<file path="src/rtl/mdu_pkg.sv">
`default_nettype none
// ============================================================================
// Module      : mdu_pkg
// Description : Opcodes, op-class decode, default latencies and FSM encoding
//               for the MDU issue stage. MDU_MADD_EN enables ops 9-12.
// Revision    : 1.0 - initial release
// ============================================================================
package mdu_pkg;

    localparam int MUL_LAT_DEF = 5;
    localparam int DIV_LAT_DEF = 10;

    localparam logic [3:0] MDU_NONE  = 4'd0;
    localparam logic [3:0] MDU_MULT  = 4'd1;
    localparam logic [3:0] MDU_MULTU = 4'd2;
    localparam logic [3:0] MDU_DIV   = 4'd3;
    localparam logic [3:0] MDU_DIVU  = 4'd4;
    localparam logic [3:0] MDU_MFHI  = 4'd5;
    localparam logic [3:0] MDU_MFLO  = 4'd6;
    localparam logic [3:0] MDU_MTHI  = 4'd7;
    localparam logic [3:0] MDU_MTLO  = 4'd8;
    localparam logic [3:0] MDU_MADD  = 4'd9;
    localparam logic [3:0] MDU_MADDU = 4'd10;
    localparam logic [3:0] MDU_MSUB  = 4'd11;
    localparam logic [3:0] MDU_MSUBU = 4'd12;

    typedef logic [2:0] mdu_cls_t;
    localparam mdu_cls_t c_CLS_NONE = 3'd0;
    localparam mdu_cls_t c_CLS_MUL  = 3'd1;
    localparam mdu_cls_t c_CLS_DIV  = 3'd2;
    localparam mdu_cls_t c_CLS_MOVE = 3'd3;
    localparam mdu_cls_t c_CLS_ILL  = 3'd4;

    typedef logic [1:0] mdu_state_t;
    localparam mdu_state_t c_ST_IDLE     = 2'd0;
    localparam mdu_state_t c_ST_MUL_BUSY = 2'd1;
    localparam mdu_state_t c_ST_DIV_BUSY = 2'd2;

    function automatic mdu_cls_t mdu_class(input logic [3:0] op);
        mdu_cls_t cls;
        case (op)
            MDU_NONE:                               cls = c_CLS_NONE;
            MDU_MULT, MDU_MULTU:                    cls = c_CLS_MUL;
            MDU_DIV, MDU_DIVU:                      cls = c_CLS_DIV;
            MDU_MFHI, MDU_MFLO, MDU_MTHI, MDU_MTLO: cls = c_CLS_MOVE;
`ifdef MDU_MADD_EN
            MDU_MADD, MDU_MADDU, MDU_MSUB, MDU_MSUBU: cls = c_CLS_MUL;
`endif
            default:                                cls = c_CLS_ILL;
        endcase
        return cls;
    endfunction

endpackage
`default_nettype wire

</file>
<file path="src/rtl/mdu_busy_cnt.sv">
`default_nettype none
// ============================================================================
// Module      : mdu_busy_cnt
// Description : MDU busy-window countdown: load, decrement, saturate at zero.
// Revision    : 1.0 - initial release
// ============================================================================
module mdu_busy_cnt #(
    parameter int CNT_W = 4
) (
    input  logic             clk,
    input  logic             reset,
    input  logic             load,
    input  logic [CNT_W-1:0] load_val,
    output logic [CNT_W-1:0] cnt,
    output logic             busy
);

    logic [CNT_W-1:0] r_cnt;

    always_ff @(posedge clk) begin
        if (!reset) begin
            r_cnt <= '0;
        end else if (load) begin
            r_cnt <= load_val;
        end else if (r_cnt != '0) begin
            r_cnt <= r_cnt - CNT_W'(1);
        end
    end

    assign cnt  = r_cnt;
    assign busy = (r_cnt != '0);

endmodule
`default_nettype wire

</file>
<file path="src/rtl/mdu_issue.sv">
`default_nettype none
// ============================================================================
// Module      : mdu_issue
// Description : D->E issue stage for the multiply/divide unit with busy-window
//               stall. Define MDU_MADD_EN to issue MADD/MADDU/MSUB/MSUBU.
// Revision    : 1.0 - initial release
// ============================================================================
module mdu_issue
    import mdu_pkg::*;
#(
    parameter int MUL_LAT = MUL_LAT_DEF,
    parameter int DIV_LAT = DIV_LAT_DEF,
    parameter int CNT_W   = 4
) (
    input  logic        clk,
    input  logic        reset,
    input  logic [3:0]  d_mdu_op,
    input  logic [31:0] d_a,
    input  logic [31:0] d_b,
    input  logic        ext_stall,
    input  logic        e_flush,
    output logic        stall_d,
    output logic        mdu_start,
    output logic [3:0]  mdu_op,
    output logic [31:0] mdu_a,
    output logic [31:0] mdu_b,
    output logic        busy,
    output logic        ill_op
);

    mdu_cls_t         w_cls;
    logic             w_valid;
    logic             w_issue;
    logic             w_load;
    logic [CNT_W-1:0] w_load_val;
    logic [CNT_W-1:0] w_cnt;
    logic             w_busy;
    mdu_state_t       r_state;
    mdu_state_t       w_state_nxt;

    logic             r_start;
    logic [3:0]       r_op;
    logic [31:0]      r_a;
    logic [31:0]      r_b;
    logic             r_ill;

    assign w_cls   = mdu_class(d_mdu_op);
    assign w_valid = (w_cls == c_CLS_MUL) || (w_cls == c_CLS_DIV) || (w_cls == c_CLS_MOVE);

    // Unsupported opcodes never stall; they are dropped with an ill_op pulse.
    assign stall_d = w_valid && w_busy;
    assign w_issue = w_valid && !w_busy && !ext_stall && !e_flush;

    assign w_load     = w_issue && ((w_cls == c_CLS_MUL) || (w_cls == c_CLS_DIV));
    assign w_load_val = (w_cls == c_CLS_DIV) ? CNT_W'(DIV_LAT) : CNT_W'(MUL_LAT);

    mdu_busy_cnt #(
        .CNT_W (CNT_W)
    ) u_busy_cnt (
        .clk      (clk),
        .reset    (reset),
        .load     (w_load),
        .load_val (w_load_val),
        .cnt      (w_cnt),
        .busy     (w_busy)
    );

    always_ff @(posedge clk) begin
        if (!reset) begin
            r_start <= 1'b0;
            r_op    <= '0;
            r_a     <= '0;
            r_b     <= '0;
            r_ill   <= 1'b0;
        end else begin
            r_start <= w_issue;
            r_op    <= w_issue ? d_mdu_op : 4'd0;
            r_a     <= w_issue ? d_a : 32'd0;
            r_b     <= w_issue ? d_b : 32'd0;
            r_ill   <= (w_cls == c_CLS_ILL) && !ext_stall && !e_flush;
        end
    end

    always_ff @(posedge clk) begin
        if (!reset) begin
            r_state <= c_ST_IDLE;
        end else begin
            r_state <= w_state_nxt;
        end
    end

    always_comb begin
        w_state_nxt = r_state;
        case (r_state)
            c_ST_IDLE: begin
                if (w_load && (w_cls == c_CLS_DIV)) begin
                    w_state_nxt = c_ST_DIV_BUSY;
                end else if (w_load) begin
                    w_state_nxt = c_ST_MUL_BUSY;
                end
            end
            c_ST_MUL_BUSY, c_ST_DIV_BUSY: begin
                if (w_cnt == CNT_W'(1)) begin
                    w_state_nxt = c_ST_IDLE;
                end
            end
            default: w_state_nxt = c_ST_IDLE;
        endcase
    end

    assign mdu_start = r_start;
    assign mdu_op    = r_op;
    assign mdu_a     = r_a;
    assign mdu_b     = r_b;
    assign busy      = w_busy;
    assign ill_op    = r_ill;

endmodule
`default_nettype wire

</file>
<file path="config.mk">
export PLATFORM = asap7
export DESIGN_NAME = mdu_issue
export DESIGN_NICKNAME = d
export VERILOG_FILES = /design/src/rtl/mdu_pkg.sv /design/src/rtl/mdu_busy_cnt.sv /design/src/rtl/mdu_issue.sv
export SDC_FILE = /design/constraint.sdc
export NUM_CORES = 1
export LEC_CHECK = 0
export BUFFER_PORTS_ARGS = -buffer_cell BUFx2_ASAP7_75t_R
export CAP_MARGIN = 20
export CORE_UTILIZATION = 43
export CORNER = TC
export CTS_BUF_LIST = BUFx8_ASAP7_75t_R
export CTS_CLUSTER_DIAMETER = 30
export DETAILED_ROUTE_END_ITERATION = 16
export GPL_ROUTABILITY_DRIVEN = 1
export PLACE_DENSITY = 0.79
export SYNTH_ARGS = -nofsm -noshare
export SYNTH_HDL_FRONTEND = slang
export SYNTH_SLANG_ARGS = --single-unit
</file>
<file path="constraint.sdc">
# times in ps, capacitances in fF
create_clock -name clk -period 231 [get_ports clk]
set_clock_uncertainty 5 [all_clocks]
set_input_delay 46.2 -clock clk [delete_from_list [all_inputs] [get_ports clk]]
set_output_delay 46.2 -clock clk [all_outputs]
set_load 0.5 [all_outputs]
</file>
==> results by group, run 1 <==
Floorplanning
  • # rows: 33
  • Die width: 11.04 um
  • Initial Utilization: 0.4401
  • Die area: 121.9 sq um
  • Core Footprint: 79.87 sq um
  • Die height: 11.04 um
  • I/O Pins: 144

Synth
  • Post-synthesis cell area: 35.15 sq um
  • Yosys top cell area share: 0.6139
  • Top cells by area, synth: DFFHQNx1 (61%), AND2x2 (15%), INVx1 (9.2%)
  • Sequential fraction of the synthesis area: 0.6139
  • Post-Synthesis Cells: 249
  • Syn. warnings: 1
  • Synthesis-stage register bit count: 74
  • Syn Area/Cell: 0.1412 sq um
  • Top cell type by total area after synthesis: DFFHQNx1
  • Netlist cell types: 21
  • Mapped Nets: 321

STA
  • Worst Tran Pin Value: 29.60 ps
  • Fin. max-slew vios: 0
  • Max-Slew Margin vs Limit: 0.9075
  • Final worst-path setup slack: -17.41 ps
  • Final setup fails: 2
  • Final hold violation count: 0
  • Minimum clock period: 248.4 ps
  • Final Cycle Share: 1.075
  • RSZ-0062 raised after global routing: true
  • Max Fclk: 4026 MHz

CTS
  • Clk buf depth: 2
  • Number of H-tree levels: 3
  • Clk slew on worst S/H paths: 17 ps
  • Clock sinks: 74
  • Worst skew pair latency: 52 ps
  • Root buf cell: BUFx8
  • Hold buffer count at CTS: 0
  • CTS Buf Count: 9
  • TritonCTS clock tree: done

Global routing
  • M2 usage: 0.1167
  • Largest net degree at the start of global routing: 27
  • Overflow after GRT: 0
  • Global-route wire length before repair: 1.029 mm
  • Most Crowded Layer GR: M3
  • M4 Resource Use GR: 0.04993
  • Vias in the first global route: 2398
  • M3 usage: 0.1269
  • Global Route Usage Sum: 0.06738

Status
  • Failing checks: negative setup slack
  • Status: complete, but fails checks

Detailed routing
  • Remaining DRCs: 0
  • Initial DRC count: 38
  • DR vias/cell: 4.817
  • Avg WL per Cell: 1.381 um
  • 1st-pass router iterations: 3
  • Post-route ant nets: 0
  • Via Count: 2312
  • Final WL: 663 um

Final layout
  • Fillers: 412
  • Area of the multi-input gates: 9.506 sq um
  • Ant diodes: 0
  • Fin cells: 480
  • Layout area overhead: 44.75%
  • NumNets Final: 481
  • FF/Latch Area: 21.58 sq um
  • Share of cells above drive strength 1: 0.6087
  • Commonest non-fill, non-tap cell in the layout: BUFx2
  • Commonest cells after routing, fill and taps aside: BUFx2 (141), DFFHQNx1 (74), INVx1 (73)

Power and ir drop
  • Pwr/cell area: 18250 nW/um^2
  • Peak VDD IR: 4.299 mV
  • Tot Pwr: 0.9286 mW
  • P_leak: 53.75 nW

Setup path
  • Max Fanout on Critical Path: 2
  • CP required: 180 ps
  • Worst setup SP type: register
  • Worst Setup Path Type: reg2out
  • Crit. End Element: output pin
  • Arrival time worst endpoint: 197 ps

Placed design
  • Post-DP HPWL: 561.8 um
  • GPL Wtd Cong: 0.5335
  • Port Buf Inserts: 143
  • Placed insts: 461

Min path
  • Worst min-delay path class: in2reg

Flow run
  • Total of max-cap violations: 0
-- final timing paths --
path / depth (start not counted) / slack [ps] / to / start
setup / recovery: 4 / -17 / stall_d / u_busy_cnt.cnt[1]$_SDFFE_PN0P_
hold / removal: 2 / 7 / mdu_a[20]$_SDFF_PN0_ / d_a[20]
setup reg to reg: 5 / 7 / mdu_a[17]$_SDFF_PN0_ / u_busy_cnt.cnt[1]$_SDFFE_PN0P_
hold reg to reg: 2 / 76 / u_busy_cnt.cnt[0]$_SDFFE_PN0P_ / u_busy_cnt.cnt[0]$_SDFFE_PN0P_
-- worst max-delay path, stage by stage (launching register included) --
cell,delay (ps)
DFFHQNx1,56
AND4x2,41
INVx2,11
AND2x2,20
BUFx3,16
-- state kept, by name, summed over array words and instances, names as in the netlist --
| register | count |
|---|---|
| u_busy_cnt.cnt | 4 |
| mdu_b | 32 |
| mdu_op | 4 |
| mdu_start | 1 |
| mdu_a | 32 |
| ill_op | 1 |
-- layout make-up --
| type | instances | share of cell area |
|---|---|---|
| Timing Repair Buffer | 156 | 0.2404 |
| Clock buffer | 12 | 0.04126 |
| Sequential cell | 74 | 0.4241 |
| Multi-Input combinational cell | 94 | 0.1868 |
| Inverter | 74 | 0.06390 |
| Tap cell | 66 | 0.03782 |
| Clock inverter | 4 | 0.005731 |
-- cells in the mapped netlist --
cell	instances
AND2x2	60
AND2x4	10
AND3x1	5
AND3x4	1
AND4x1	2
AO21x1	1
AOI21x1	1
BUFx12f	1
BUFx3	5
BUFx6f	1
DFFHQNx1	74
INVx1	74
NOR2x1	1
NOR3x1	2
OA211x2	1
OA21x2	3
OAI21x1	2
OR3x1	1
OR4x1	1
XNOR2x2	2
XOR2x2	1
-- layer usage --
| metal | part of all wire | wire [um] |
|---|---|---|
| M6 | 0 | 0 |
| M2 | 0.32 | 215 |
| M7 | 0 | 0 |
| M3 | 0.43 | 287 |
| M5 | 0.089 | 59 |
| M4 | 0.15 | 100 |
-- stage by stage --
stage | setup TNS (ps) | hold slack, ps | area [sq um] | worst slack [ps] | util
floorplan | 0 | 43.05 | 35.15 | 2.481 | -
detailed placement | -930.3 | 65.12 | 47.71 | -16.80 | 0.5973
finish | -30.86 | 7.102 | 50.88 | -17.41 | 0.6371
global route | -46.48 | 4.948 | 50.88 | -25.40 | 0.6371
CTS | -29.79 | 7.132 | 50.53 | -17.13 | 0.6327
global placement | -850.9 | 64.94 | 47.71 | -14.90 | 0.5973
-- power breakdown --
group	internal (mW)	switching [mW]	total [mW]
Sequential	0.421	0.00813	0.429
Clock	0.181	0.134	0.315
Combinational	0.116	0.0686	0.185
Total	0.718	0.210	0.929
-- logic make-up after synthesis --
kind of cell	after synthesis	share of synthesized area
buf+inv	81	0.1161
simple gates	83	0.2319
flops	74	0.6139
xor+xnor	3	0.01369
compound gates	8	0.02447
-- repair_timing --
item                                    in CTS  in global routing
gates resized for setup                      5                  3
pin swaps                                    2                  0
setup buffers                                3                  0
endpoints found under the setup margin       2                 19
(Power assumes the default switching activity.)
==> inputs of run 2 (changes only) <==
Settings changed: ABC_AREA set to 1, CORE_UTILIZATION 43 to 25, PLACE_DENSITY 0.79 to unset, SETUP_SLACK_MARGIN set to 15.0.
==> run 2 against run 1 <==
The run still ends with negative setup slack unresolved. Synthesized area grew 14%. Critical path type unchanged. Clock power shrank 7.6%. Largest power group unchanged. Final cell count grew 14%. Largest cell class unchanged. Die area grew 77%. Total power grew 12%.
==> results by group, run 2 <==
Global routing
  • Vias in the first global route: 2870 (was 2398)
  • Largest net degree at the start of global routing: 43 (was 27)
  • Overflow after GRT: 0 (unchanged)
  • Global-route wire length before repair: 1.323 mm (was 1.029 mm)
  • Global Route Usage Sum: 0.04970 (was 0.06738)

CTS
  • Clk buf depth: 2 (unchanged)
  • Clock sinks: 74 (unchanged)
  • Worst skew pair latency: 52 ps (about the same)
  • TritonCTS clock tree: done (unchanged)
  • Root buf cell: BUFx8 (unchanged)
  • Number of H-tree levels: 3 (unchanged)
  • CTS Buf Count: 9 (unchanged)
  • Clk slew on worst S/H paths: 17 ps (about the same)

Final layout
  • Commonest cells after routing, fill and taps aside: BUFx2 (142), INVx1 (81), DFFHQNx1 (74) (was BUFx2 (141), DFFHQNx1 (74), INVx1 (73))
  • Final instance area: 59.75 sq um (was 50.88 sq um)
  • Share of cells above drive strength 1: 0.5317 (was 0.6087)
  • Fillers: 734 (was 412)
  • NumNets Final: 524 (was 481)
  • Area of the multi-input gates: 13.47 sq um (was 9.506 sq um)
  • FF/Latch Area: 21.58 sq um (unchanged)
  • Fin util: 0.3807 (was 0.6371)
  • Ant diodes: 0 (unchanged)
  • Commonest non-fill, non-tap cell in the layout: BUFx2 (unchanged)
  • Layout area overhead: 48.64% (was 44.75%)

Setup path
  • Worst setup SP type: register (unchanged)
  • Worst Setup Path Type: reg2out (unchanged)
  • Arrival time worst endpoint: 199 ps (was 197 ps)
  • Crit. End Element: output pin (unchanged)
  • CP required: 180 ps (about the same)
  • Max Fanout on Critical Path: 3 (was 2)

STA
  • Final Cycle Share: 1.081 (was 1.075)
  • Minimum clock period: 249.8 ps (was 248.4 ps)
  • RSZ-0062 raised after global routing: true (unchanged)
  • Max-Slew Margin vs Limit: 0.7460 (was 0.9075)
  • Final setup fails: 41 (was 2)
  • Fin. max-slew vios: 0 (unchanged)
  • Final worst-path setup slack: -18.82 ps (was -17.41 ps)
  • Max Fclk: 4003 MHz (was 4026 MHz)
  • Final hold violation count: 0 (unchanged)
  • Worst Tran Pin Value: 81.29 ps (was 29.60 ps)
  • Final hold slack: 3.123 ps (was 7.102 ps)

Synth
  • Largest family of logic cells by synthesized area: simple AND/OR/NAND/NOR gates (unchanged)
  • Post-synthesis cell area: 40.20 sq um (was 35.15 sq um)
  • Simple-gate area share of the yosys netlist: 0.2978 (was 0.2319)
  • Top cell type by total area after synthesis: DFFHQNx1 (unchanged)
  • Commonest cells in the synthesized netlist: INVx1 (80), DFFHQNx1 (74), AND3x1 (37) (was DFFHQNx1 (74), INVx1 (74), AND2x2 (60))
  • Mapped Nets: 341 (was 321)
  • Synthesis-stage register bit count: 74 (unchanged)
  • Share of synthesized flip-flops with an asynchronous set or reset: 0 (unchanged)
  • Syn. warnings: 1 (unchanged)
  • Complex-gate fraction of the synthesized area: 0.02176 (was 0.02447)
  • Syn Area/Cell: 0.1494 sq um (was 0.1412 sq um)
  • Netlist cell types: 19 (was 21)
  • Yosys top cell area share: 0.5368 (was 0.6139)
  • Sequential fraction of the synthesis area: 0.5368 (was 0.6139)
  • Post-synthesis xor/xnor area fraction: 0.007980 (was 0.01369)
  • Post-Synthesis Cells: 269 (was 249)
  • Most used flip-flop cell after synthesis: DFFHQNx1 (unchanged)
  • Adder-Cell Fraction of Synth Area: 0 (unchanged)
  • Top cells by area, synth: DFFHQNx1 (54%), AND3x4 (15%), INVx1 (8.7%) (was DFFHQNx1 (61%), AND2x2 (15%), INVx1 (9.2%))
  • Count leader, synth: INVx1

Detailed routing
  • Final WL: 892 um (was 663 um)
  • DR vias/cell: 4.976 (was 4.817)
  • Post-route ant nets: 0 (unchanged)
  • Via Count: 2732 (was 2312)
  • Remaining DRCs: 0 (unchanged)
  • Initial DRC count: 35 (was 38)
  • 1st-pass router iterations: 2 (was 3)
  • Avg WL per Cell: 1.625 um (was 1.381 um)

Min path
  • Worst min-delay path class: in2reg (unchanged)

Power and ir drop
  • Tot Pwr: 1.037 mW (was 0.9286 mW)
  • Peak VDD IR: 3.382 mV (was 4.299 mV)
  • P_leak: 62.09 nW (was 53.75 nW)
  • Pwr/cell area: 17350 nW/um^2 (was 18250 nW/um^2)

Floorplanning
  • # rows: 46 (was 33)
  • Die width: 14.68 um (was 11.04 um)
  • Initial Utilization: 0.2561 (was 0.4401)
  • Core Footprint: 156.9 sq um (was 79.87 sq um)
  • Die height: 14.68 um (was 11.04 um)
  • I/O Pins: 144 (unchanged)
  • Die area: 215.5 sq um (was 121.9 sq um)

Placed design
  • Area post-placement: 53.44 sq um (was 47.71 sq um)
  • Pre-CTS setup slack: -15.78 ps (was -16.80 ps)
  • GPL Wtd Cong: 0.5270 (was 0.5335)
  • Post-DP HPWL: 682.6 um (was 561.8 um)
  • Port Buf Inserts: 143 (unchanged)

Flow run
  • Total of max-cap violations: 0 (unchanged)

Status
  • Failing checks: negative setup slack (unchanged)
  • Status: complete, but fails checks (unchanged)
run 2: layout make-up:
type                       count  area share
inverter                      82     0.06076
timing repair buffer         186      0.2718
clock inverter                 6    0.006589
tap                           92     0.04490
clock buffer                  10     0.02928
sequential                    74      0.3612
multi-input combinational     99      0.2255
run 2: path summary, 6_finish.rpt:
| check | startpoint | end | slack [ps] | cells after the start |
|---|---|---|---|---|
| max reg2reg | u_busy_cnt.cnt[1]$_SDFFE_PN0P_ | mdu_a[31]$_SDFF_PN0_ | -14 | 9 |
| min | d_a[28] | mdu_a[28]$_SDFF_PN0_ | 3 | 2 |
| max | u_busy_cnt.cnt[2]$_SDFFE_PN0P_ | stall_d | -19 | 5 |
| min reg2reg | u_busy_cnt.cnt[3]$_SDFFE_PN0P_ | u_busy_cnt.cnt[3]$_SDFFE_PN0P_ | 87 | 3 |
run 2: cells by family after synthesis:
family	Yosys count
xor+xnor	2
compound gates	7
simple gates	90
flops	74
buf+inv	96
run 2: worst max-delay path: stages, from the launching register on:
cell,delay (ps)
DFFHQNx1,55
BUFx3,27
NAND3x2,18
NOR2x2,15
NOR2x1,13
BUFx3,17
run 2: layer usage:
metal,global-route usage,part of all wire,wire length [um],vias up
M1,-,-,-,1159
M2,0.08584,0.32,283,1286
M3,0.09610,0.47,415,182
M4,0.02810,0.11,101,105
M5,0.03569,0.10,92,0
M6,0,0,0,0
M7,0,0,0,-
run 2: repair_timing:
| action | CTS | global route |
|---|---|---|
| gates cloned | 3 | 4 |
| resized for setup | 19 | 18 |
| pin swaps | 37 | 30 |
| endpoints found under the setup margin | 36 | 73 |
| hold buffers | 0 | 1 |
| setup buffers | 7 | 9 |
| hold endpoints to repair | 0 | 1 |
run 2: stage by stage:
step	TNS (ps)	instances
floorplan	0	269
global placement	-514.5	509
detailed placement	-754.0	509
CTS	-362.5	535
global route	-967.7	549
finish	-370.6	549
run 2: report_power, final:
part | internal, mW | switching (mW) | leakage (nW)
clock network | 0.155 | 0.136 | 2.77
registers | 0.421 | 0.00781 | 16.3
logic | 0.186 | 0.130 | 43.1
total | 0.762 | 0.275 | 62.1
==> inputs of run 3 (changes only) <==
Settings changed: BUFFER_PORTS_ARGS -buffer_cell BUFx2_ASAP7_75t_R to unset, CTS_CLUSTER_SIZE set to 12, DONT_BUFFER_PORTS set to 1, SYNTH_HIERARCHICAL set to 1, SYNTH_MINIMUM_KEEP_SIZE set to 0.
==> run 3 against run 2 <==
The flow still finishes with violations (negative setup slack). Clock power grew 4%. Register-to-register slack lost 14 ps. Combinational power shrank 19%. Non-clock buffer count shrank 88. First-iteration DRC count grew 8.6%. Core utilization shrank 0.37 points. Sequential cell count is the same. Die area shrank 2.8%. Critical endpoint unchanged. Worst setup slack lost 15 ps.
==> results by group, run 3 <==
Setup path
  • Arrival time worst endpoint: 213 ps (was 199 ps)
  • Worst reg-to-reg path cell count: 10 (was 9)
  • Crit. End Element: output pin (unchanged)
  • Worst setup SP type: register (unchanged)
  • CP required: 180 ps (about the same)
  • Worst Setup Path Type: reg2out (unchanged)
  • Max Fanout on Critical Path: 5 (was 3)

STA
  • Minimum clock period: 264.6 ps (was 249.8 ps)
  • Final worst-path setup slack: -33.60 ps (was -18.82 ps)
  • Final Cycle Share: 1.145 (was 1.081)
  • Max Fclk: 3779 MHz (was 4003 MHz)
  • Max-Slew Margin vs Limit: 0.8444 (was 0.7460)
  • Final hold slack: 4.277 ps (was 3.123 ps)
  • RSZ-0062 raised after global routing: true (unchanged)
  • Worst Tran Pin Value: 49.78 ps (was 81.29 ps)
  • Final setup fails: 75 (was 41)
  • Fin. max-slew vios: 0 (unchanged)
  • Final hold violation count: 0 (unchanged)

Placed design
  • Port Buf Inserts: 0 (was 143)
  • GPL Wtd Cong: 0.5486 (was 0.5270)
  • Post-DP HPWL: 593.6 um (was 682.6 um)
  • Area post-placement: 42.68 sq um (was 53.44 sq um)
  • Pre-CTS setup slack: -18.44 ps (was -15.78 ps)

Power and ir drop
  • Share of total power in the clock network: 0.307 (was 0.281)
  • Pwr/cell area: 17410 nW/um^2 (was 17350 nW/um^2)
  • Reg power frac: 0.435 (was 0.414)
  • Pint: 0.7092 mW (was 0.7620 mW)
  • P_leak: 55.73 nW (was 62.09 nW)
  • Peak VDD IR: 3.962 mV (was 3.382 mV)
  • Switching Share: 0.2840 (was 0.2648)
  • Sw power: 0.2814 mW (was 0.2745 mW)
  • Combinational power share: 0.258 (was 0.305)

Final layout
  • Share of cells above drive strength 1: 0.4485 (was 0.5317)
  • Commonest cells after routing, fill and taps aside: INVx1 (142), DFFHQNx1 (74), BUFx2 (69) (was BUFx2 (142), INVx1 (81), DFFHQNx1 (74))
  • Layout area overhead: 46.25% (was 48.64%)
  • Final instance area: 56.89 sq um (was 59.75 sq um)
  • Commonest non-fill, non-tap cell in the layout: INVx1 (was BUFx2)
  • Ant diodes: 0 (unchanged)
  • NumNets Final: 504 (was 524)

Detailed routing
  • DR vias/cell: 4.698 (was 4.976)
  • Final WL: 844 um (was 892 um)
  • Initial DRC count: 38 (was 35)
  • Via Count: 2476 (was 2732)
  • 1st-pass router iterations: 3 (was 2)
  • Remaining DRCs: 0 (unchanged)
  • Avg WL per Cell: 1.602 um (was 1.625 um)
  • Post-route ant nets: 0 (unchanged)

CTS
  • CTS Buf Count: 9 (unchanged)
  • Clock sinks: 74 (unchanged)
  • Worst skew pair latency: 54 ps (was 52 ps)
  • Number of H-tree levels: 3 (unchanged)
  • Clk buf depth: 2 (unchanged)
  • Clk slew on worst S/H paths: 17 ps (about the same)
  • Root buf cell: BUFx8 (unchanged)
  • TritonCTS clock tree: done (unchanged)

Global routing
  • Global Route Usage Sum: 0.05288 (was 0.04970)
  • Vias in the first global route: 2799 (was 2870)
  • Overflow after GRT: 0 (unchanged)
  • Global-route wire length before repair: 1.348 mm (was 1.323 mm)
  • Largest net degree at the start of global routing: 14 (was 43)

Status
  • Failing checks: negative setup slack (unchanged)
  • Status: complete, but fails checks (unchanged)

Floorplanning
  • Die height: 14.47 um (was 14.68 um)
  • Die width: 14.47 um (was 14.68 um)
  • Initial Utilization: 0.2578 (was 0.2561)
  • # rows: 45 (was 46)
  • I/O Pins: 144 (unchanged)
  • Core Footprint: 150.9 sq um (was 156.9 sq um)
  • Die area: 209.5 sq um (was 215.5 sq um)

Synth
  • Syn. warnings: 33 (was 1)
  • Mapped Nets: 403 (was 341)
  • Post-synthesis cell area: 38.90 sq um (was 40.20 sq um)
  • Syn Area/Cell: 0.1175 sq um (was 0.1494 sq um)
  • Post-Synthesis Cells: 331 (was 269)

Min path
  • Worst min-delay path class: in2reg (unchanged)
  • Hold Crit Depth: 2 (unchanged)

Flow run
  • Total of max-cap violations: 0 (unchanged)
## run 3: cell types whose count changed in the layout (fill, tap and decap cells not counted), sizes merged, moves of 2 or more
cell	previous run	this run
AND3	67	1
AND4	0	2
BUF	196	108
INV	88	154
NAND2	7	10
NAND3	4	0
NOR2	11	75
OA21	0	4
## run 3: critical path, cell delays in order (launching register included)
cell and delay [ps]:
DFFHQNx1 61, NAND2x2 23, NOR2x2 16, NAND2x2 15
BUFx6f 22, OA21x2 22
## run 3: layer usage
layer | routed length (um) | up-vias | GRT usage
M3 | 381 | 175 | 0.09988
M1 | - | 1059 | -
M4 | 102 | 84 | 0.03074
M5 | 81 | 0 | 0.03635
M2 | 278 | 1158 | 0.09498
M6 | 0 | 0 | 0
M7 | 0 | - | 0
## run 3: worst paths after layout
kind / from / slack, ps / end
worst min register to register: u_busy_cnt/cnt[3]$_SDFFE_PN0P_ / 80 / u_busy_cnt/cnt[3]$_SDFFE_PN0P_
worst max register to register: u_busy_cnt/cnt[0]$_SDFFE_PN0P_ / -28 / mdu_b[24]$_SDFF_PN0_
worst max-delay path: u_busy_cnt/cnt[1]$_SDFFE_PN0P_ / -34 / stall_d
worst min-delay path: d_mdu_op[3] / 4 / mdu_op[3]$_SDFF_PN0_
## run 3: through the flow
stage / cells / util / TNS, ps / total power [mW]
3_5_place_dp: 427 / 0.2828 / -913.1 / 0.6150
5_1_grt: 527 / 0.3770 / -2291 / 1.024
3_3_place_gp: 427 / 0.2828 / -743.2 / 0.6134
4_1_cts: 525 / 0.3751 / -1797 / 0.9904
2_1_floorplan: 331 / - / -1196 / 0.5719
6_report: 527 / 0.3770 / -1426 / 0.9906
## run 3: power by group through the flow
stage	logic [mW]	clock network, mW	registers [mW]
3_3_place_gp	0.169	0	0.444
5_1_grt	0.270	0.322	0.431
3_5_place_dp	0.171	0	0.444
2_1_floorplan	0.128	0	0.444
4_1_cts	0.250	0.309	0.431
6_report	0.256	0.304	0.431
## run 3: layout make-up
cell class              count  area [sq um]
fillers                   651         94.01
well taps                  90         2.624
flip-flops and latches     74         21.58
inverters                 148         6.605
clock inverters             6        0.4957
clock buffers              10         1.750
repair buffers             98         10.54
multi-input cells         101         13.30
## run 3: timing repair
item,4_1_cts,5_1_grt
setup buffers,6,2
resized for setup,77,2
endpoints found under the setup margin,75,75
cloned,7,0
hold buffers,69,0
pin swaps,12,3
endpoints found under the hold margin,72,0
